## config.mk

```make
export PLATFORM = ihp-sg13g2
export DESIGN_NAME = mem_arbiter_flat
export DESIGN_NICKNAME = d
export VERILOG_FILES = /design/src/rtl/mem_arb_pkg.sv /design/src/rtl/mem_arb_if.sv /design/src/rtl/mem_arb_pick.sv /design/src/rtl/mem_arbiter.sv /design/src/flat_wrapper.sv
export SDC_FILE = /design/constraint.sdc
export NUM_CORES = 1
export LEC_CHECK = 0
export CAP_MARGIN = 20
export CORE_MARGIN = 20
export CORE_UTILIZATION = 25
export CTS_BUF_LIST = sg13g2_buf_8
export DETAILED_ROUTE_END_ITERATION = 12
export DONT_BUFFER_PORTS = 1
export SLEW_MARGIN = 10
export SYNTH_ARGS = -nofsm -noshare
export SYNTH_HDL_FRONTEND = slang
export SYNTH_SLANG_ARGS = --single-unit
export TNS_END_PERCENT = 5
```

## constraint.sdc

```tcl
create_clock -name clk -period 1.3 [get_ports clk]
set_input_delay 0.13 -clock clk [delete_from_list [all_inputs] [get_ports clk]]
set_output_delay 0.13 -clock clk [all_outputs]
set_load 0.01 [all_outputs]
```

## src/rtl/mem_arb_pkg.sv

```systemverilog
// Shared types for the fetch/data memory arbiter: FSM state encoding and grant codes.
// Used by mem_arbiter and mem_arb_pick; the MEM_ARB_RR_EN build option is documented in mem_arb_pick.
package mem_arb_pkg;

    localparam int ADDR_W_DEF = 16;
    localparam int DATA_W_DEF = 16;

    typedef enum logic [1:0] {
        IDLE   = 2'd0,
        BUSY_I = 2'd1,
        BUSY_D = 2'd2,
        RESP   = 2'd3
    } state_t;

    typedef enum logic [1:0] {
        GNT_NONE = 2'd0,
        GNT_I    = 2'd1,
        GNT_D    = 2'd2
    } gnt_t;

    // Encoding of the last-grant bit used by the round-robin option.
    localparam logic LAST_I = 1'b0;
    localparam logic LAST_D = 1'b1;

endpackage

```

## src/rtl/mem_arb_if.sv

```systemverilog
// Bus bundle between the pipeline fetch/data ports, the arbiter and the unified memory.
// slave = arbiter view, master = environment (pipeline + memory) view.
interface mem_arb_if #(
    parameter int ADDR_W = 16,
    parameter int DATA_W = 16
);
    logic              i_req;
    logic [ADDR_W-1:0] i_addr;
    logic              i_cancel;
    logic [DATA_W-1:0] i_rdata;
    logic              i_done;
    logic              i_stall;

    logic              d_req;
    logic              d_wr;
    logic [ADDR_W-1:0] d_addr;
    logic [DATA_W-1:0] d_wdata;
    logic [DATA_W-1:0] d_rdata;
    logic              d_done;
    logic              d_stall;

    logic              mem_en;
    logic              mem_wr;
    logic [ADDR_W-1:0] mem_addr;
    logic [DATA_W-1:0] mem_wdata;
    logic              mem_valid;
    logic [DATA_W-1:0] mem_rdata;

    modport slave (
        input  i_req, i_addr, i_cancel,
        input  d_req, d_wr, d_addr, d_wdata,
        input  mem_valid, mem_rdata,
        output i_rdata, i_done, i_stall,
        output d_rdata, d_done, d_stall,
        output mem_en, mem_wr, mem_addr, mem_wdata
    );

    modport master (
        output i_req, i_addr, i_cancel,
        output d_req, d_wr, d_addr, d_wdata,
        output mem_valid, mem_rdata,
        input  i_rdata, i_done, i_stall,
        input  d_rdata, d_done, d_stall,
        input  mem_en, mem_wr, mem_addr, mem_wdata
    );

endinterface

```

## src/rtl/mem_arb_pick.sv

```systemverilog
// Combinational grant select for the arbiter's IDLE state.
// MEM_ARB_RR_EN defined: alternate ports on a tie using the last-grant bit; otherwise data always wins.
module mem_arb_pick
    import mem_arb_pkg::*;
(
    input  logic i_fetch_req,
    input  logic i_data_req,
    input  logic i_fetch_cancel,
    input  logic i_last_gnt,
    output gnt_t o_gnt
);

    logic w_fetch_ok;

    // A cancelled fetch is not eligible this cycle; the new PC arrives next cycle.
    assign w_fetch_ok = i_fetch_req & ~i_fetch_cancel;

`ifdef MEM_ARB_RR_EN
    always_comb begin
        o_gnt = GNT_NONE;
        if (i_data_req && w_fetch_ok) begin
            o_gnt = (i_last_gnt == LAST_D) ? GNT_I : GNT_D;
        end else if (i_data_req) begin
            o_gnt = GNT_D;
        end else if (w_fetch_ok) begin
            o_gnt = GNT_I;
        end
    end
`else
    logic w_unused_last_gnt;
    assign w_unused_last_gnt = i_last_gnt;

    always_comb begin
        o_gnt = GNT_NONE;
        if (i_data_req) begin
            o_gnt = GNT_D;
        end else if (w_fetch_ok) begin
            o_gnt = GNT_I;
        end
    end
`endif

endmodule

```

## src/rtl/mem_arbiter.sv

```systemverilog
// Shares one single-ported multi-cycle memory between the fetch and data ports, one access at a time.
// Build option MEM_ARB_RR_EN: round-robin on simultaneous requests (adds a last-grant register).
module mem_arbiter
    import mem_arb_pkg::*;
#(
    parameter int ADDR_W = ADDR_W_DEF,
    parameter int DATA_W = DATA_W_DEF
) (
    input logic      clk,
    input logic      rst,
    mem_arb_if.slave bus
);

    state_t            r_state,     w_state_nxt;
    logic              r_mem_en,    w_mem_en_nxt;
    logic              r_mem_wr,    w_mem_wr_nxt;
    logic [ADDR_W-1:0] r_mem_addr,  w_mem_addr_nxt;
    logic [DATA_W-1:0] r_mem_wdata, w_mem_wdata_nxt;
    logic [DATA_W-1:0] r_i_rdata,   w_i_rdata_nxt;
    logic [DATA_W-1:0] r_d_rdata,   w_d_rdata_nxt;
    logic              r_i_done,    w_i_done_nxt;
    logic              r_d_done,    w_d_done_nxt;
    logic              r_cancel,    w_cancel_nxt;

    gnt_t w_gnt;
    logic w_last_gnt;
    logic w_cancelled;

    mem_arb_pick u_pick (
        .i_fetch_req    (bus.i_req),
        .i_data_req     (bus.d_req),
        .i_fetch_cancel (bus.i_cancel),
        .i_last_gnt     (w_last_gnt),
        .o_gnt          (w_gnt)
    );

`ifdef MEM_ARB_RR_EN
    logic r_last_gnt, w_last_gnt_nxt;

    assign w_last_gnt = r_last_gnt;

    always_comb begin
        w_last_gnt_nxt = r_last_gnt;
        if (r_state == IDLE) begin
            if (w_gnt == GNT_D) begin
                w_last_gnt_nxt = LAST_D;
            end else if (w_gnt == GNT_I) begin
                w_last_gnt_nxt = LAST_I;
            end
        end
    end

    // Reset to "fetch" so the very first tie goes to the data port.
    always_ff @(posedge clk) begin
        if (rst) begin
            r_last_gnt <= LAST_I;
        end else begin
            r_last_gnt <= w_last_gnt_nxt;
        end
    end
`else
    assign w_last_gnt = LAST_I;
`endif

    // A cancel arriving on the same cycle as mem_valid still discards the fetch.
    assign w_cancelled = r_cancel | bus.i_cancel;

    always_comb begin
        w_state_nxt     = r_state;
        w_mem_en_nxt    = r_mem_en;
        w_mem_wr_nxt    = r_mem_wr;
        w_mem_addr_nxt  = r_mem_addr;
        w_mem_wdata_nxt = r_mem_wdata;
        w_i_rdata_nxt   = r_i_rdata;
        w_d_rdata_nxt   = r_d_rdata;
        w_i_done_nxt    = 1'b0;
        w_d_done_nxt    = 1'b0;
        w_cancel_nxt    = r_cancel;

        case (r_state)
            IDLE: begin
                case (w_gnt)
                    GNT_D: begin
                        w_mem_en_nxt    = 1'b1;
                        w_mem_wr_nxt    = bus.d_wr;
                        w_mem_addr_nxt  = bus.d_addr;
                        w_mem_wdata_nxt = bus.d_wdata;
                        w_state_nxt     = BUSY_D;
                    end
                    GNT_I: begin
                        w_mem_en_nxt   = 1'b1;
                        w_mem_wr_nxt   = 1'b0;
                        w_mem_addr_nxt = bus.i_addr;
                        w_state_nxt    = BUSY_I;
                    end
                    default: begin
                    end
                endcase
            end

            BUSY_I: begin
                w_cancel_nxt = w_cancelled;
                if (bus.mem_valid) begin
                    w_mem_en_nxt = 1'b0;
                    w_state_nxt  = RESP;
                    if (!w_cancelled) begin
                        w_i_rdata_nxt = bus.mem_rdata;
                        w_i_done_nxt  = 1'b1;
                    end
                end
            end

            BUSY_D: begin
                if (bus.mem_valid) begin
                    w_mem_en_nxt  = 1'b0;
                    w_d_rdata_nxt = bus.mem_wr ? r_d_rdata : bus.mem_rdata;
                    w_d_done_nxt  = 1'b1;
                    w_state_nxt   = RESP;
                end
            end

            // Done pulse is visible here; nothing issues until back in IDLE.
            RESP: begin
                w_cancel_nxt = 1'b0;
                w_state_nxt  = IDLE;
            end

            default: begin
                w_state_nxt = IDLE;
            end
        endcase
    end

    always_ff @(posedge clk) begin
        if (rst) begin
            r_state     <= IDLE;
            r_mem_en    <= 1'b0;
            r_mem_wr    <= 1'b0;
            r_mem_addr  <= '0;
            r_mem_wdata <= '0;
            r_i_rdata   <= '0;
            r_d_rdata   <= '0;
            r_i_done    <= 1'b0;
            r_d_done    <= 1'b0;
            r_cancel    <= 1'b0;
        end else begin
            r_state     <= w_state_nxt;
            r_mem_en    <= w_mem_en_nxt;
            r_mem_wr    <= w_mem_wr_nxt;
            r_mem_addr  <= w_mem_addr_nxt;
            r_mem_wdata <= w_mem_wdata_nxt;
            r_i_rdata   <= w_i_rdata_nxt;
            r_d_rdata   <= w_d_rdata_nxt;
            r_i_done    <= w_i_done_nxt;
            r_d_done    <= w_d_done_nxt;
            r_cancel    <= w_cancel_nxt;
        end
    end

    assign bus.mem_en    = r_mem_en;
    assign bus.mem_wr    = r_mem_wr;
    assign bus.mem_addr  = r_mem_addr;
    assign bus.mem_wdata = r_mem_wdata;
    assign bus.i_rdata   = r_i_rdata;
    assign bus.d_rdata   = r_d_rdata;
    assign bus.i_done    = r_i_done;
    assign bus.d_done    = r_d_done;
    assign bus.i_stall   = bus.i_req & ~r_i_done;
    assign bus.d_stall   = bus.d_req & ~r_d_done;

endmodule

```

## src/flat_wrapper.sv

```systemverilog
// flat-port wrapper written by rule: the top's interface ports become plain ports
module mem_arbiter_flat import mem_arb_pkg::*;
#(
    parameter int ADDR_W = ADDR_W_DEF,
    parameter int DATA_W = DATA_W_DEF
)
  (clk, rst, bus_i_req, bus_i_addr, bus_i_cancel, bus_d_req, bus_d_wr, bus_d_addr, bus_d_wdata, bus_mem_valid, bus_mem_rdata, bus_i_rdata, bus_i_done, bus_i_stall, bus_d_rdata, bus_d_done, bus_d_stall, bus_mem_en, bus_mem_wr, bus_mem_addr, bus_mem_wdata);
  mem_arb_if #(.ADDR_W(ADDR_W), .DATA_W(DATA_W)) bus_i ();
  input logic clk;
  input logic rst;
  input wire logic [$bits(bus_i.i_req)-1:0] bus_i_req;
  input wire logic [$bits(bus_i.i_addr)-1:0] bus_i_addr;
  input wire logic [$bits(bus_i.i_cancel)-1:0] bus_i_cancel;
  input wire logic [$bits(bus_i.d_req)-1:0] bus_d_req;
  input wire logic [$bits(bus_i.d_wr)-1:0] bus_d_wr;
  input wire logic [$bits(bus_i.d_addr)-1:0] bus_d_addr;
  input wire logic [$bits(bus_i.d_wdata)-1:0] bus_d_wdata;
  input wire logic [$bits(bus_i.mem_valid)-1:0] bus_mem_valid;
  input wire logic [$bits(bus_i.mem_rdata)-1:0] bus_mem_rdata;
  output wire logic [$bits(bus_i.i_rdata)-1:0] bus_i_rdata;
  output wire logic [$bits(bus_i.i_done)-1:0] bus_i_done;
  output wire logic [$bits(bus_i.i_stall)-1:0] bus_i_stall;
  output wire logic [$bits(bus_i.d_rdata)-1:0] bus_d_rdata;
  output wire logic [$bits(bus_i.d_done)-1:0] bus_d_done;
  output wire logic [$bits(bus_i.d_stall)-1:0] bus_d_stall;
  output wire logic [$bits(bus_i.mem_en)-1:0] bus_mem_en;
  output wire logic [$bits(bus_i.mem_wr)-1:0] bus_mem_wr;
  output wire logic [$bits(bus_i.mem_addr)-1:0] bus_mem_addr;
  output wire logic [$bits(bus_i.mem_wdata)-1:0] bus_mem_wdata;
  assign bus_i.i_req = bus_i_req;
  assign bus_i.i_addr = bus_i_addr;
  assign bus_i.i_cancel = bus_i_cancel;
  assign bus_i.d_req = bus_d_req;
  assign bus_i.d_wr = bus_d_wr;
  assign bus_i.d_addr = bus_d_addr;
  assign bus_i.d_wdata = bus_d_wdata;
  assign bus_i.mem_valid = bus_mem_valid;
  assign bus_i.mem_rdata = bus_mem_rdata;
  assign bus_i_rdata = bus_i.i_rdata;
  assign bus_i_done = bus_i.i_done;
  assign bus_i_stall = bus_i.i_stall;
  assign bus_d_rdata = bus_i.d_rdata;
  assign bus_d_done = bus_i.d_done;
  assign bus_d_stall = bus_i.d_stall;
  assign bus_mem_en = bus_i.mem_en;
  assign bus_mem_wr = bus_i.mem_wr;
  assign bus_mem_addr = bus_i.mem_addr;
  assign bus_mem_wdata = bus_i.mem_wdata;
  mem_arbiter #(.ADDR_W(ADDR_W), .DATA_W(DATA_W)) u_core (.clk(clk), .rst(rst), .bus(bus_i));
endmodule
```

## Word level (Yosys, flattened, before mapping)

Cells that the tools add are included.
Widths: inputs -> output; s select.

- Equal/unequal tests: 8
- Multiplexer cells: 13
- Bitwise gates (word level): 12
- Reduce and logical (&&, ||, !) cells: 14

Operator list:

| kind | number |
|---|---|
| $pmux 16 s2 | 1 |
| $reduce_and 3->1 | 3 |
| $not 1->1 | 8 |
| $eq 2x2->1 const B | 3 |
| $pmux 1 s2 | 3 |
| $pmux 2 s3 | 1 |
| $reduce_and 2->1 | 3 |
| $reduce_bool 2->1 | 3 |
| $reduce_or 2->1 | 3 |
| $mux 1 | 5 |
| $eq 2x1->1 const B | 2 |
| $mux 2 | 2 |
| $pmux 2 s2 | 1 |
| $and 1x1->1 | 3 |
| $ne 3x3->1 const B | 1 |
| $reduce_or 3->1 | 1 |
| $logic_not 2->1 | 1 |
| $ne 2x1->1 const B | 1 |
| $ne 2x2->1 const B | 1 |
| $or 1x1->1 | 1 |

- Flip-flop bits (word level): 71
- Bits of input ports: 71
- Output and inout port bits: 70
- Logic and storage cells: 57

## Logic depth before layout (Yosys ltp)

Gate-level depths: netlist (run 1).

- Depth in word-level cells: 8
- Depth in mapped cells: 5
- Gate-level depth less buffers: 3

## Hierarchy

Synthesis (run 1) repeated with hierarchy kept, for this count alone.

- Cells, all modules: 327
- Area, all modules: 6,301.4 um2

By module, submodules not included:

| module | times used | cells each | area each (um2) | seq. area each (um2) |
|---|---|---|---|---|
| mem_arbiter | 1 | 324 | 6,270.5 | 3,478.2 |
| mem_arb_pick | 1 | 3 | 30.8 | 0.0 |

## Least setup slack after synthesis (run 1)

No wires, ideal clock.

- Path type: register to register
- Start: register u_core.r_state[1]
- End: register u_core.r_d_rdata[4] (netlist: u_core.bus.d_rdata[4])
- Setup time: 0.122 ns
- Data arrival time: 0.804 ns
- Required time: 1.178 ns
- Path slack: 0.374 ns
- Cell stages (with the launch flop): 5
- Buffers on the path: 1
- Period minus slack after synthesis: 0.926 ns
- Cell sequence: dfrbpq_1 nand3b_1 nor2_2 buf_8 mux2_1

- Longest elaborated chain between the ends: 2

Ends and longest elaborated chain:

| element | RTL line | RTL |
|---|---|---|
| from (decl) | mem_arbiter.sv:14 | `state_t r_state, w_state_nxt;` |
| from (signal assigned) | mem_arbiter.sv:147 | `r_state <= w_state_nxt;` |
| $eq 2x2->1 | mem_arbiter.sv:80 | `case (r_state)` |
| $reduce_and 3->1 (no source line) | -- |  |
| to (signal assigned) | mem_arbiter.sv:153 | `r_d_rdata <= w_d_rdata_nxt;` |
| to (decl) | mem_arbiter.sv:20 | `logic [DATA_W-1:0] r_d_rdata, w_d_rdata_nxt;` |

No other way between the ends.
A chain may end at the register's enable or synchronous reset.

## Final worst setup path (run 1)

- Start: register u_core.r_state[1]
- End: register u_core.r_mem_wdata[13] (netlist: u_core.bus.mem_wdata[13])

- Longest elaborated chain between the ends: 2

Ends and longest elaborated chain:

| element | RTL line | RTL |
|---|---|---|
| $logic_not 2->1 | mem_arbiter.sv:80 |  |
| $reduce_and 2->1 (no source line) | -- |  |
| to (signal assigned) | mem_arbiter.sv:151 | `r_mem_wdata <= w_mem_wdata_nxt;` |
| to (decl) | mem_arbiter.sv:18 | `logic [DATA_W-1:0] r_mem_wdata, w_mem_wdata_nxt;` |

No other way between the ends.

==> results of run 1 <==
## power by group through the flow
| stage | sequential, uW | clock (uW) | combinational (uW) |
|---|---|---|---|
| 2_1_floorplan | 3240 | 0 | 305 |
| 3_3_place_gp | 3280 | 0 | 332 |
| 3_5_place_dp | 3280 | 0 | 346 |
| 4_1_cts | 3250 | 1660 | 369 |
| 5_1_grt | 3260 | 1750 | 422 |
| 6_report | 3250 | 1600 | 377 |
## area by class of cell
class                      count  area (um2)  area share [%]
clock buffer                  17         401            5.53
inverter                      36         198            2.73
sequential                    71        3480            48.0
multi-input combinational    206        2270            31.3
clock inverter                 9        49.0           0.676
timing repair buffer          35         341            4.70
tie                           71         515            7.11
## flip-flops by register name, indices dropped and copies added, names as in the netlist
register	cells
u_core.bus.mem_addr	16
u_core.bus.d_rdata	16
u_core.r_cancel	1
u_core.r_state	2
u_core.bus.mem_wr	1
u_core.bus.mem_en	1
u_core.bus.i_rdata	16
u_core.bus.mem_wdata	16
u_core.bus.d_done	1
u_core.bus.i_done	1
## synth_stat cells, drive strengths merged
master,n,area [um2]
dfrbpq,71,3480
tiehi,1,7.26
nand4,1,10.9
buf,26,261
mux2,32,581
nand2,3,21.8
nand2b,17,154
and2,1,9.07
or2,1,9.07
nor3,5,52.6
nor2b,50,454
nor2,5,39.9
nand3,16,145
o21ai,36,327
inv,36,198
a221oi,17,247
or3,1,12.7
nand3b,2,25.4
a21oi,19,172
## worst max-delay path: stages (launching register included)
cell and delay (ns):
dfrbpq_1 0.23, nor2_2 0.09, buf_2 0.11, buf_1 0.12, nand3_1 0.10, a21oi_1 0.08
dlygate4sd3_1 0.38
## timing repair
item	in CTS	in global routing
endpoints found under the hold margin	17	1
hold buffers	8	1
resized for setup	0	5
setup endpoints to repair	0	1
## cell families after synthesis
| group | after synthesis | synth area share [%] |
|---|---|---|
| AOI/OAI and AO/OA | 72 | 12.0 |
| buffers and inverters | 62 | 7.40 |
| DFF | 71 | 56.1 |
| muxes | 32 | 9.36 |
| other | 1 | 0.117 |
| and+or+nand+nor | 102 | 15.1 |
## stage by stage
step	setup WS (ns)	instances
global placement	0.155	407
finish	0.0806	445
detailed placement	0.148	407
global route	0.000768	445
floorplan	0.374	410
CTS	0.0174	441
## how the worst max path moves through the flow
stage / slack, ns / depth (start not counted) / start / to
2_1_floorplan: 0.37 / 4 / u_core.r_state[1] / u_core.bus.d_rdata[4]
6_report: 0.08 / 6 / u_core.r_state[1] / u_core.bus.mem_wdata[13]
3_3_place_gp: 0.15 / 4 / u_core.r_state[1] / u_core.bus.d_rdata[10]
5_1_grt: 0.0008 / 6 / u_core.r_state[1] / u_core.bus.mem_wdata[13]
4_1_cts: 0.02 / 6 / u_core.r_state[1] / u_core.bus.mem_wdata[13]
3_5_place_dp: 0.15 / 4 / u_core.r_state[1] / u_core.bus.d_rdata[10]
## routing by layer
metal | wire [um] | up-vias
Metal3 | 7370 | 38
Metal2 | 7200 | 1173
Metal5 | 0 | -
Metal4 | 168 | 0
Metal1 | - | 1331
==> results.toml, run 1 <==
[power]
power.share.switching_pct = 18.1
p_sw_uw = 944
power_frac_comb_pct = 7.2
seq_power_share_pct = 62.2
p_leak_uw = 1.06
p_per_area_nw_per_um2 = 721
ir_drop_mv = 7.14
clkPwrFrac_pct = 30.6
power_uw = 5220
intPower_uw = 4280

[yosys]
ys_types = 25
ys_seq_area_share_pct = 56.1
synth-seq-cells = 71
syn-instance-count = 340
netlist_area_um2 = 6210
syn_area_per_cell_um2 = 18.3
ys_warn_count = 1

[die]
core_area_um2 = 23700
die_h_um = 198
die_w_um = 198
taps = 0
io_pins = 141
rows = 40
initial_core_util_pct = 26.1
die_area_um2 = 39000

[layout]
drive_gt1_share_pct = 5.84
n_fill_cell = 1565
layout_commonest_cell = "tiehi"
n_antenna_cell = 0
final_area_um2 = 7250
layout_common_cells = "71 x tiehi, 70 x dfrbpq_1, 50 x nor2b_1"
area_growth_pct = 16.8
final_core_util_pct = 30.6
nets = 509

[cts]
clock_sinks = 71
clk_latency_ns = 0.23
root_buffer = "buf_8"
h-tree-depth = 4
cts_setup_buffers = 0
cts.clk_slew.worst_paths_ns = 0.03
clockBufferDepth = 2
cts_buffers = 17
cts_tree = "done"

[worst_setup_path]
reg2reg_from = "u_core.r_state[1]"
cp.required_ns = 1.41
reg2reg_depth = 6
crit_fanout = 7
path_class = "reg2reg"
arrival_ns = 1.33
reg2reg_slack_ns = 0.08
r2r_end = "u_core.bus.mem_wdata[13]"
cp-start-kind = "flip-flop"
end_kind = "flip-flop"

[min_path]
hold-path-cell-count = 2
worstHoldPathType = "in2reg"
whs_endpoint = "u_core.bus.mem_wdata[1]"
hold_start = "bus_d_wdata[1]"

[status]
violations = "max-fanout violations"
status = "complete, but fails checks"

[placement]
globalplace.congestion = 0.579
place_area_um2 = 6620
dp.final_hpwl_um = 11700
port_buffers = 0

[sta]
drv_fanout = 1
setup_tns_ns = 0
skew_ns = 0.00645
slew_viol_final = 0
timing.hold.ws_ns = 0.0135
hold_viol = 0
setup_viol = 0
slew_headroom_pct = 90.3
tightest_slew_ns = 0.244
fmax_mhz = 820
period_minus_slack_ns = 1.22
rsz0062_at_grt = "false"
finalCritPeriodShare_pct = 93.8

[global_route]
overflow = 0
grt_most_used_layer = "Metal2"
metal2_usage_pct = 11.6
grt_pass1_vias = 2676
grt_max_degree = 52
antenna_found_initial = 0
grt_util_metal3_pct = 9.13
gr-usage-metal4_pct = 0
grt_pass1_wl_um = 21300
grt_usage_pct = 5.13

[detailed_routing]
drt-total-wl_um = 14700
first_iter_violations = 124
vias_per_cell = 5.71
dr.pass1.iters = 4
drtAntennaViolNets = 0
drc = 0
wl_per_cell_um = 33.1
vias = 2542

[job]
cap_violations = 0
(Power assumes the default switching activity.)
==> run 2, diff against run 1 <==
--- a/config.mk
+++ b/config.mk
@@ -6,11 +6,15 @@
 export NUM_CORES = 1
 export LEC_CHECK = 0
 export CAP_MARGIN = 20
+export CELL_PAD_IN_SITES_DETAIL_PLACEMENT = 0
+export CELL_PAD_IN_SITES_GLOBAL_PLACEMENT = 1
 export CORE_MARGIN = 20
 export CORE_UTILIZATION = 25
 export CTS_BUF_LIST = sg13g2_buf_8
+export CTS_CLUSTER_SIZE = 8
 export DETAILED_ROUTE_END_ITERATION = 12
 export DONT_BUFFER_PORTS = 1
+export PLACE_DENSITY_LB_ADDON = 0.1
 export SLEW_MARGIN = 10
 export SYNTH_ARGS = -nofsm -noshare
 export SYNTH_HDL_FRONTEND = slang
==> constraint.sdc (replaced) <==
create_clock -name clk -period 1.15 [get_ports clk]
set_input_delay 0.115 -clock clk [delete_from_list [all_inputs] [get_ports clk]]
set_output_delay 0.115 -clock clk [all_outputs]
set_load 0.01 [all_outputs]
==> run 2 against run 1 <==
Effect of this change: die area is the same; first-iteration DRC count down 40%; register-to-register slack improved by 0.04 ns; sequential share of layout area shrank 3.3 points; global-route usage up 0.13 points; wire length increased by 1.8%; critical endpoint is now u_core.bus.i_rdata[10]; the run still ends with max-fanout violations unresolved; clock skew shrank 0.0043 ns; clock-buffer cell count stayed put.
==> results.toml, run 2 (synthesis results as in run 1) <==
[worst_setup_path]
cp-start-kind = "flip-flop"
critical_path_buf_inv_count = 2
path_class = "reg2reg"
crit_slowest_cell = "dfrbpq_1"
arrival_ns = 1.14
end_kind = "flip-flop"
cp_top_family = "simple AND/OR/NAND/NOR gates"
crit_fanout = 8
cp.required_ns = 1.26
crit_path_start = "u_core.r_state[1]"
reg2reg_from = "u_core.r_state[1]"
path_cells = "buf_1 > nand3b_1 > or3_1 > buf_2 > mux2_1"
critPathMaxStageDelay_ns = 0.20

[layout]
stdcell_count = 473
nets = 537
n_antenna_cell = 0
layout_common_cells = "71 x dfrbpq_1, 71 x tiehi, 50 x nor2b_1"
area_growth_pct = 25.5
drive_gt1_share_pct = 6.55

[power]
seq_power_share_pct = 61.2
clkPwrFrac_pct = 30.3
ir_drop_mv = 6.08
power.share.switching_pct = 18.0
intPower_uw = 4910
power_frac_comb_pct = 8.5
p_leak_uw = 1.03
p_per_area_nw_per_um2 = 769
p_sw_uw = 1080

[cts]
h-tree-depth = 4
clk_latency_ns = 0.23
cts_tree = "done"
root_buffer = "buf_8"
postCtsResizedCells = 0
cts.clk_slew.worst_paths_ns = 0.03
clock_sinks = 71
clockBufferDepth = 2
cts_buffers = 17

[min_path]
worstHoldPathType = "in2reg"
hold_start = "bus_d_req"

[status]
violations = "max-fanout violations"
status = "complete, but fails checks"

[sta]
period_minus_slack_ns = 1.03
skew_ns = 0.00218
finalCritPeriodShare_pct = 89.8
rsz0062_at_grt = "false"
hold_viol = 0
slew_viol_final = 0
timing.hold.ws_ns = 0.0132
fmax_mhz = 969
slew_headroom_pct = 84.7
setup_viol = 0
drv_fanout = 1
setup_tns_ns = 0
tightest_slew_ns = 0.384

[detailed_routing]
drtAntennaViolNets = 0
first_iter_violations = 75
drt-total-wl_um = 15000
vias_per_cell = 5.36
metal2_length_um = 7710
wl_per_cell_um = 31.7
top_layer = "Metal4"
dr.pass1.iters = 4
route.metal3.wl_um = 7280
vias = 2537
drc = 0
wl_metal4_um = 13

[global_route]
grt_pass1_wl_um = 21800
grt_max_degree = 51
overflow = 0
grt_pass1_vias = 2800
antenna_found_initial = 0
grt_usage_pct = 5.26

[placement]
placedCellCount = 407
dp.final_hpwl_um = 11300
globalplace.congestion = 0.523
port_buffers = 0

[die]
core_area_um2 = 23700
rows = 40
taps = 0
die_w_um = 198
die_area_um2 = 39000
io_pins = 141
initial_core_util_pct = 26.1
die_h_um = 198

[job]
cap_violations = 0
[run 2: cell types whose count changed in the layout (fill, tap and decap cells not counted), sizes merged]
cell         delta
dlygate4sd3    +27
buf             +1
[run 2: worst paths after layout]
path	end	slack, ns	depth (start not counted)
setup reg to reg	u_core.bus.i_rdata[10]	0.12	5
setup / recovery	u_core.bus.i_rdata[10]	0.12	5
hold reg to reg	u_core.r_cancel	0.31	2
hold / removal	u_core.bus.mem_wr	0.01	2
[run 2: layout make-up]
| class | instances | area (um2) |
|---|---|---|
| inverter | 36 | 198 |
| tie | 71 | 515 |
| timing repair buffer | 63 | 884 |
| clock buffer | 17 | 401 |
| clock inverter | 9 | 49.0 |
| fill | 1572 | 15900 |
| sequential | 71 | 3480 |
| multi-input combinational | 206 | 2260 |
[run 2: timing repair]
item                                    CTS  global route
endpoints found under the setup margin    0             0
hold endpoints to repair                 38             1
hold buffers                             35             1
setup buffers                             0             0
[run 2: routing by layer]
layer / vias up / global-route usage, %
Metal5: - / 0
Metal4: 0 / 0
Metal3: 6 / 9.07
Metal2: 1136 / 12.3
Metal1: 1395 / -
[run 2: stage by stage]
step           instance area, um2  utilization (%)  total power [uW]  setup WS (ns)
2_1_floorplan                6710                -              4000          0.224
3_3_place_gp                 6720             28.3              4130         0.0998
3_5_place_dp                 6720             28.3              4130         0.0999
4_1_cts                      7740             32.6              6060         0.0753
5_1_grt                      7790             32.8              6230        0.00150
6_report                     7790             32.8              5980          0.118
[run 2: power by group through the flow]
stage / Clock (uW) / Combinational [uW] / Sequential (uW)
final: 1810 / 507 / 3660
after global routing: 1980 / 570 / 3680
after CTS: 1880 / 507 / 3680
after detailed placement: 0 / 422 / 3710
after global placement: 0 / 421 / 3710
after floorplan: 0 / 345 / 3660
[run 2: worst reg2reg max path, stage by stage (launching register included)]
cell and delay, ns:
dfrbpq_1 0.20, buf_1 0.10, nand3b_1 0.12, or3_1 0.18
buf_2 0.16, mux2_1 0.16
==> run 3, diff against run 2 <==
--- a/config.mk
+++ b/config.mk
@@ -18,5 +18,6 @@
 export SLEW_MARGIN = 10
 export SYNTH_ARGS = -nofsm -noshare
 export SYNTH_HDL_FRONTEND = slang
+export SYNTH_HIERARCHICAL = 1
 export SYNTH_SLANG_ARGS = --single-unit
 export TNS_END_PERCENT = 5
==> run 3 against run 2 <==
Effect of this change: the flow still finishes with violations (max-fanout violations); register-to-register slack is essentially flat; worst setup slack worse by 0.010 ns; die area rose by 1.1%; critical path depth unchanged; clock power about the same; clock skew rose by 0.00087 ns; utilization fell by 1.6 points; synthesized cell count down 4.1%; final cell count is 4.9% lower; global-route usage barely moved.
==> results.toml, run 3 <==
[worst_setup_path]
arrival_ns = 1.15
crit_fanout = 8
reg2reg_from = "u_core/r_state[1]"
crit_path_start = "u_core/r_state[1]"
cp.required_ns = 1.26
cp-start-kind = "flip-flop"
path_class = "reg2reg"
end_kind = "flip-flop"

[sta]
skew_ns = 0.00306
setup_viol = 0
hold_viol = 0
slew_viol_final = 0
setup_tns_ns = 0
drv_fanout = 1
period_minus_slack_ns = 1.04
slew_headroom_pct = 88.6
tightest_slew_ns = 0.286
rsz0062_at_grt = "false"
finalCritPeriodShare_pct = 90.6
fmax_mhz = 959
worst_slack_ns = 0.108

[status]
violations = "max-fanout violations"
status = "complete, but fails checks"

[detailed_routing]
drtAntennaViolNets = 0
drc = 0
dr.pass1.iters = 4
drt-total-wl_um = 15200
first_iter_violations = 63
wl_per_cell_um = 33.8
vias_per_cell = 5.47
vias = 2463

[global_route]
grt_max_degree = 68
antenna_found_initial = 0
grt_pass1_wl_um = 22000
overflow = 0
grt_pass1_vias = 2804
grt_usage_pct = 5.28

[cts]
clk_latency_ns = 0.23
cts.clk_slew.worst_paths_ns = 0.03
cts_buffers = 17
clock_sinks = 71
root_buffer = "buf_8"
cts_tree = "done"
clockBufferDepth = 2
h-tree-depth = 4

[min_path]
hold_start = "bus_i_cancel"
worstHoldPathType = "in2reg"

[power]
ir_drop_mv = 7.49
p_leak_uw = 1.09
intPower_uw = 4840
clkPwrFrac_pct = 30.9
power.share.switching_pct = 17.6
seq_power_share_pct = 61.6
p_per_area_nw_per_um2 = 765
power_frac_comb_pct = 7.5
p_sw_uw = 1030
power_uw = 5870

[die]
die_w_um = 199
core_area_um2 = 24500
die_area_um2 = 39500
die_h_um = 199
rows = 41
taps = 0
io_pins = 141
initial_core_util_pct = 25.6

[layout]
multiInputGateArea_um2 = 2570
drive_gt1_share_pct = 8.44
layout_common_cells = "71 x dfrbpq_1, 71 x tiehi, 53 x nor2b_1"
n_fill_cell = 1639
area_growth_pct = 21.9
n_antenna_cell = 0
stdcell_count = 450
nets = 514
seq_area_um2 = 3480

[placement]
globalplace.congestion = 0.539
pre_cts_slack_ns = -0.00118
port_buffers = 0
placedCellCount = 402
dp.final_hpwl_um = 11300

[yosys]
syn_area_per_cell_um2 = 19.3
netlist_area_um2 = 6290
syn-instance-count = 326
ys_warn_count = 5

[job]
cap_violations = 0
==> run 3: cell count changes in the layout (fill, tap and decap cells not counted), moves of 2 or more <==
cell	before	now
buf_1	16	18
buf_2	7	11
a221oi_1	17	0
buf_4	0	3
nor2b_1	50	53
nor3_1	4	1
mux2_1	32	48
inv_1	44	12
o21ai_1	36	21
a21o_1	0	17
nand2_1	3	1
dlygate4sd3_1	36	18
a21oi_1	19	36
==> run 3: path summary, 6_finish.rpt <==
check / to / depth (start not counted) / slack, ns
max: u_core/bus.i_rdata[4] / 5 / 0.11
max reg2reg: u_core/bus.i_rdata[4] / 5 / 0.11
min reg2reg: u_core/r_cancel / 2 / 0.31
min: u_core/r_cancel / 2 / 0.03
==> run 3: worst max-delay path: stages (launching register included) <==
cell and delay, ns:
dfrbpq_1 0.22, nand3b_1 0.18, nor3_2 0.12, buf_8 0.12
buf_2 0.11, mux2_1 0.16
==> run 3: per-stage QoR <==
stage | cell area (um2) | utilization (%) | hold slack [ns]
6_report | 7670 | 31.2 | 0.0252
5_1_grt | 7670 | 31.2 | 0.0228
4_1_cts | 7640 | 31.1 | 0.0110
3_5_place_dp | 6890 | 28.1 | 0.229
3_3_place_gp | 6890 | 28.1 | 0.226
2_1_floorplan | 6800 | - | 0.224
==> run 3: layout make-up <==
cell class | instances | area share, %
clock buffer | 17 | 5.23
clock inverter | 9 | 0.639
inverter | 4 | 0.307
multi-input combinational | 225 | 33.4
sequential | 71 | 45.3
tie | 71 | 6.72
timing repair buffer | 53 | 8.33
==> run 3: layer usage <==
metal | wire length [um] | part of all wire (%) | global-route usage, %
Metal2 | 7740 | 51 | 12.3
Metal3 | 7390 | 49 | 9.15
Metal4 | 82 | 0.54 | 0
Metal5 | 0 | 0 | 0
==> run 3: timing repair <==
action / CTS / global route
setup buffers: 0 / 1
hold buffers: 18 / 0
gates resized for setup: 0 / 0
endpoints found under the hold margin: 22 / 0
setup endpoints to repair: 0 / 7
==> run 3: power by group through the flow <==
| stage | clock [uW] | combinational [uW] | sequential (uW) |
|---|---|---|---|
| after CTS | 1890 | 442 | 3630 |
| after floorplan | 0 | 317 | 3610 |
| after detailed placement | 0 | 391 | 3660 |
| final | 1810 | 439 | 3620 |
| after global routing | 2000 | 493 | 3630 |
| after global placement | 0 | 389 | 3660 |
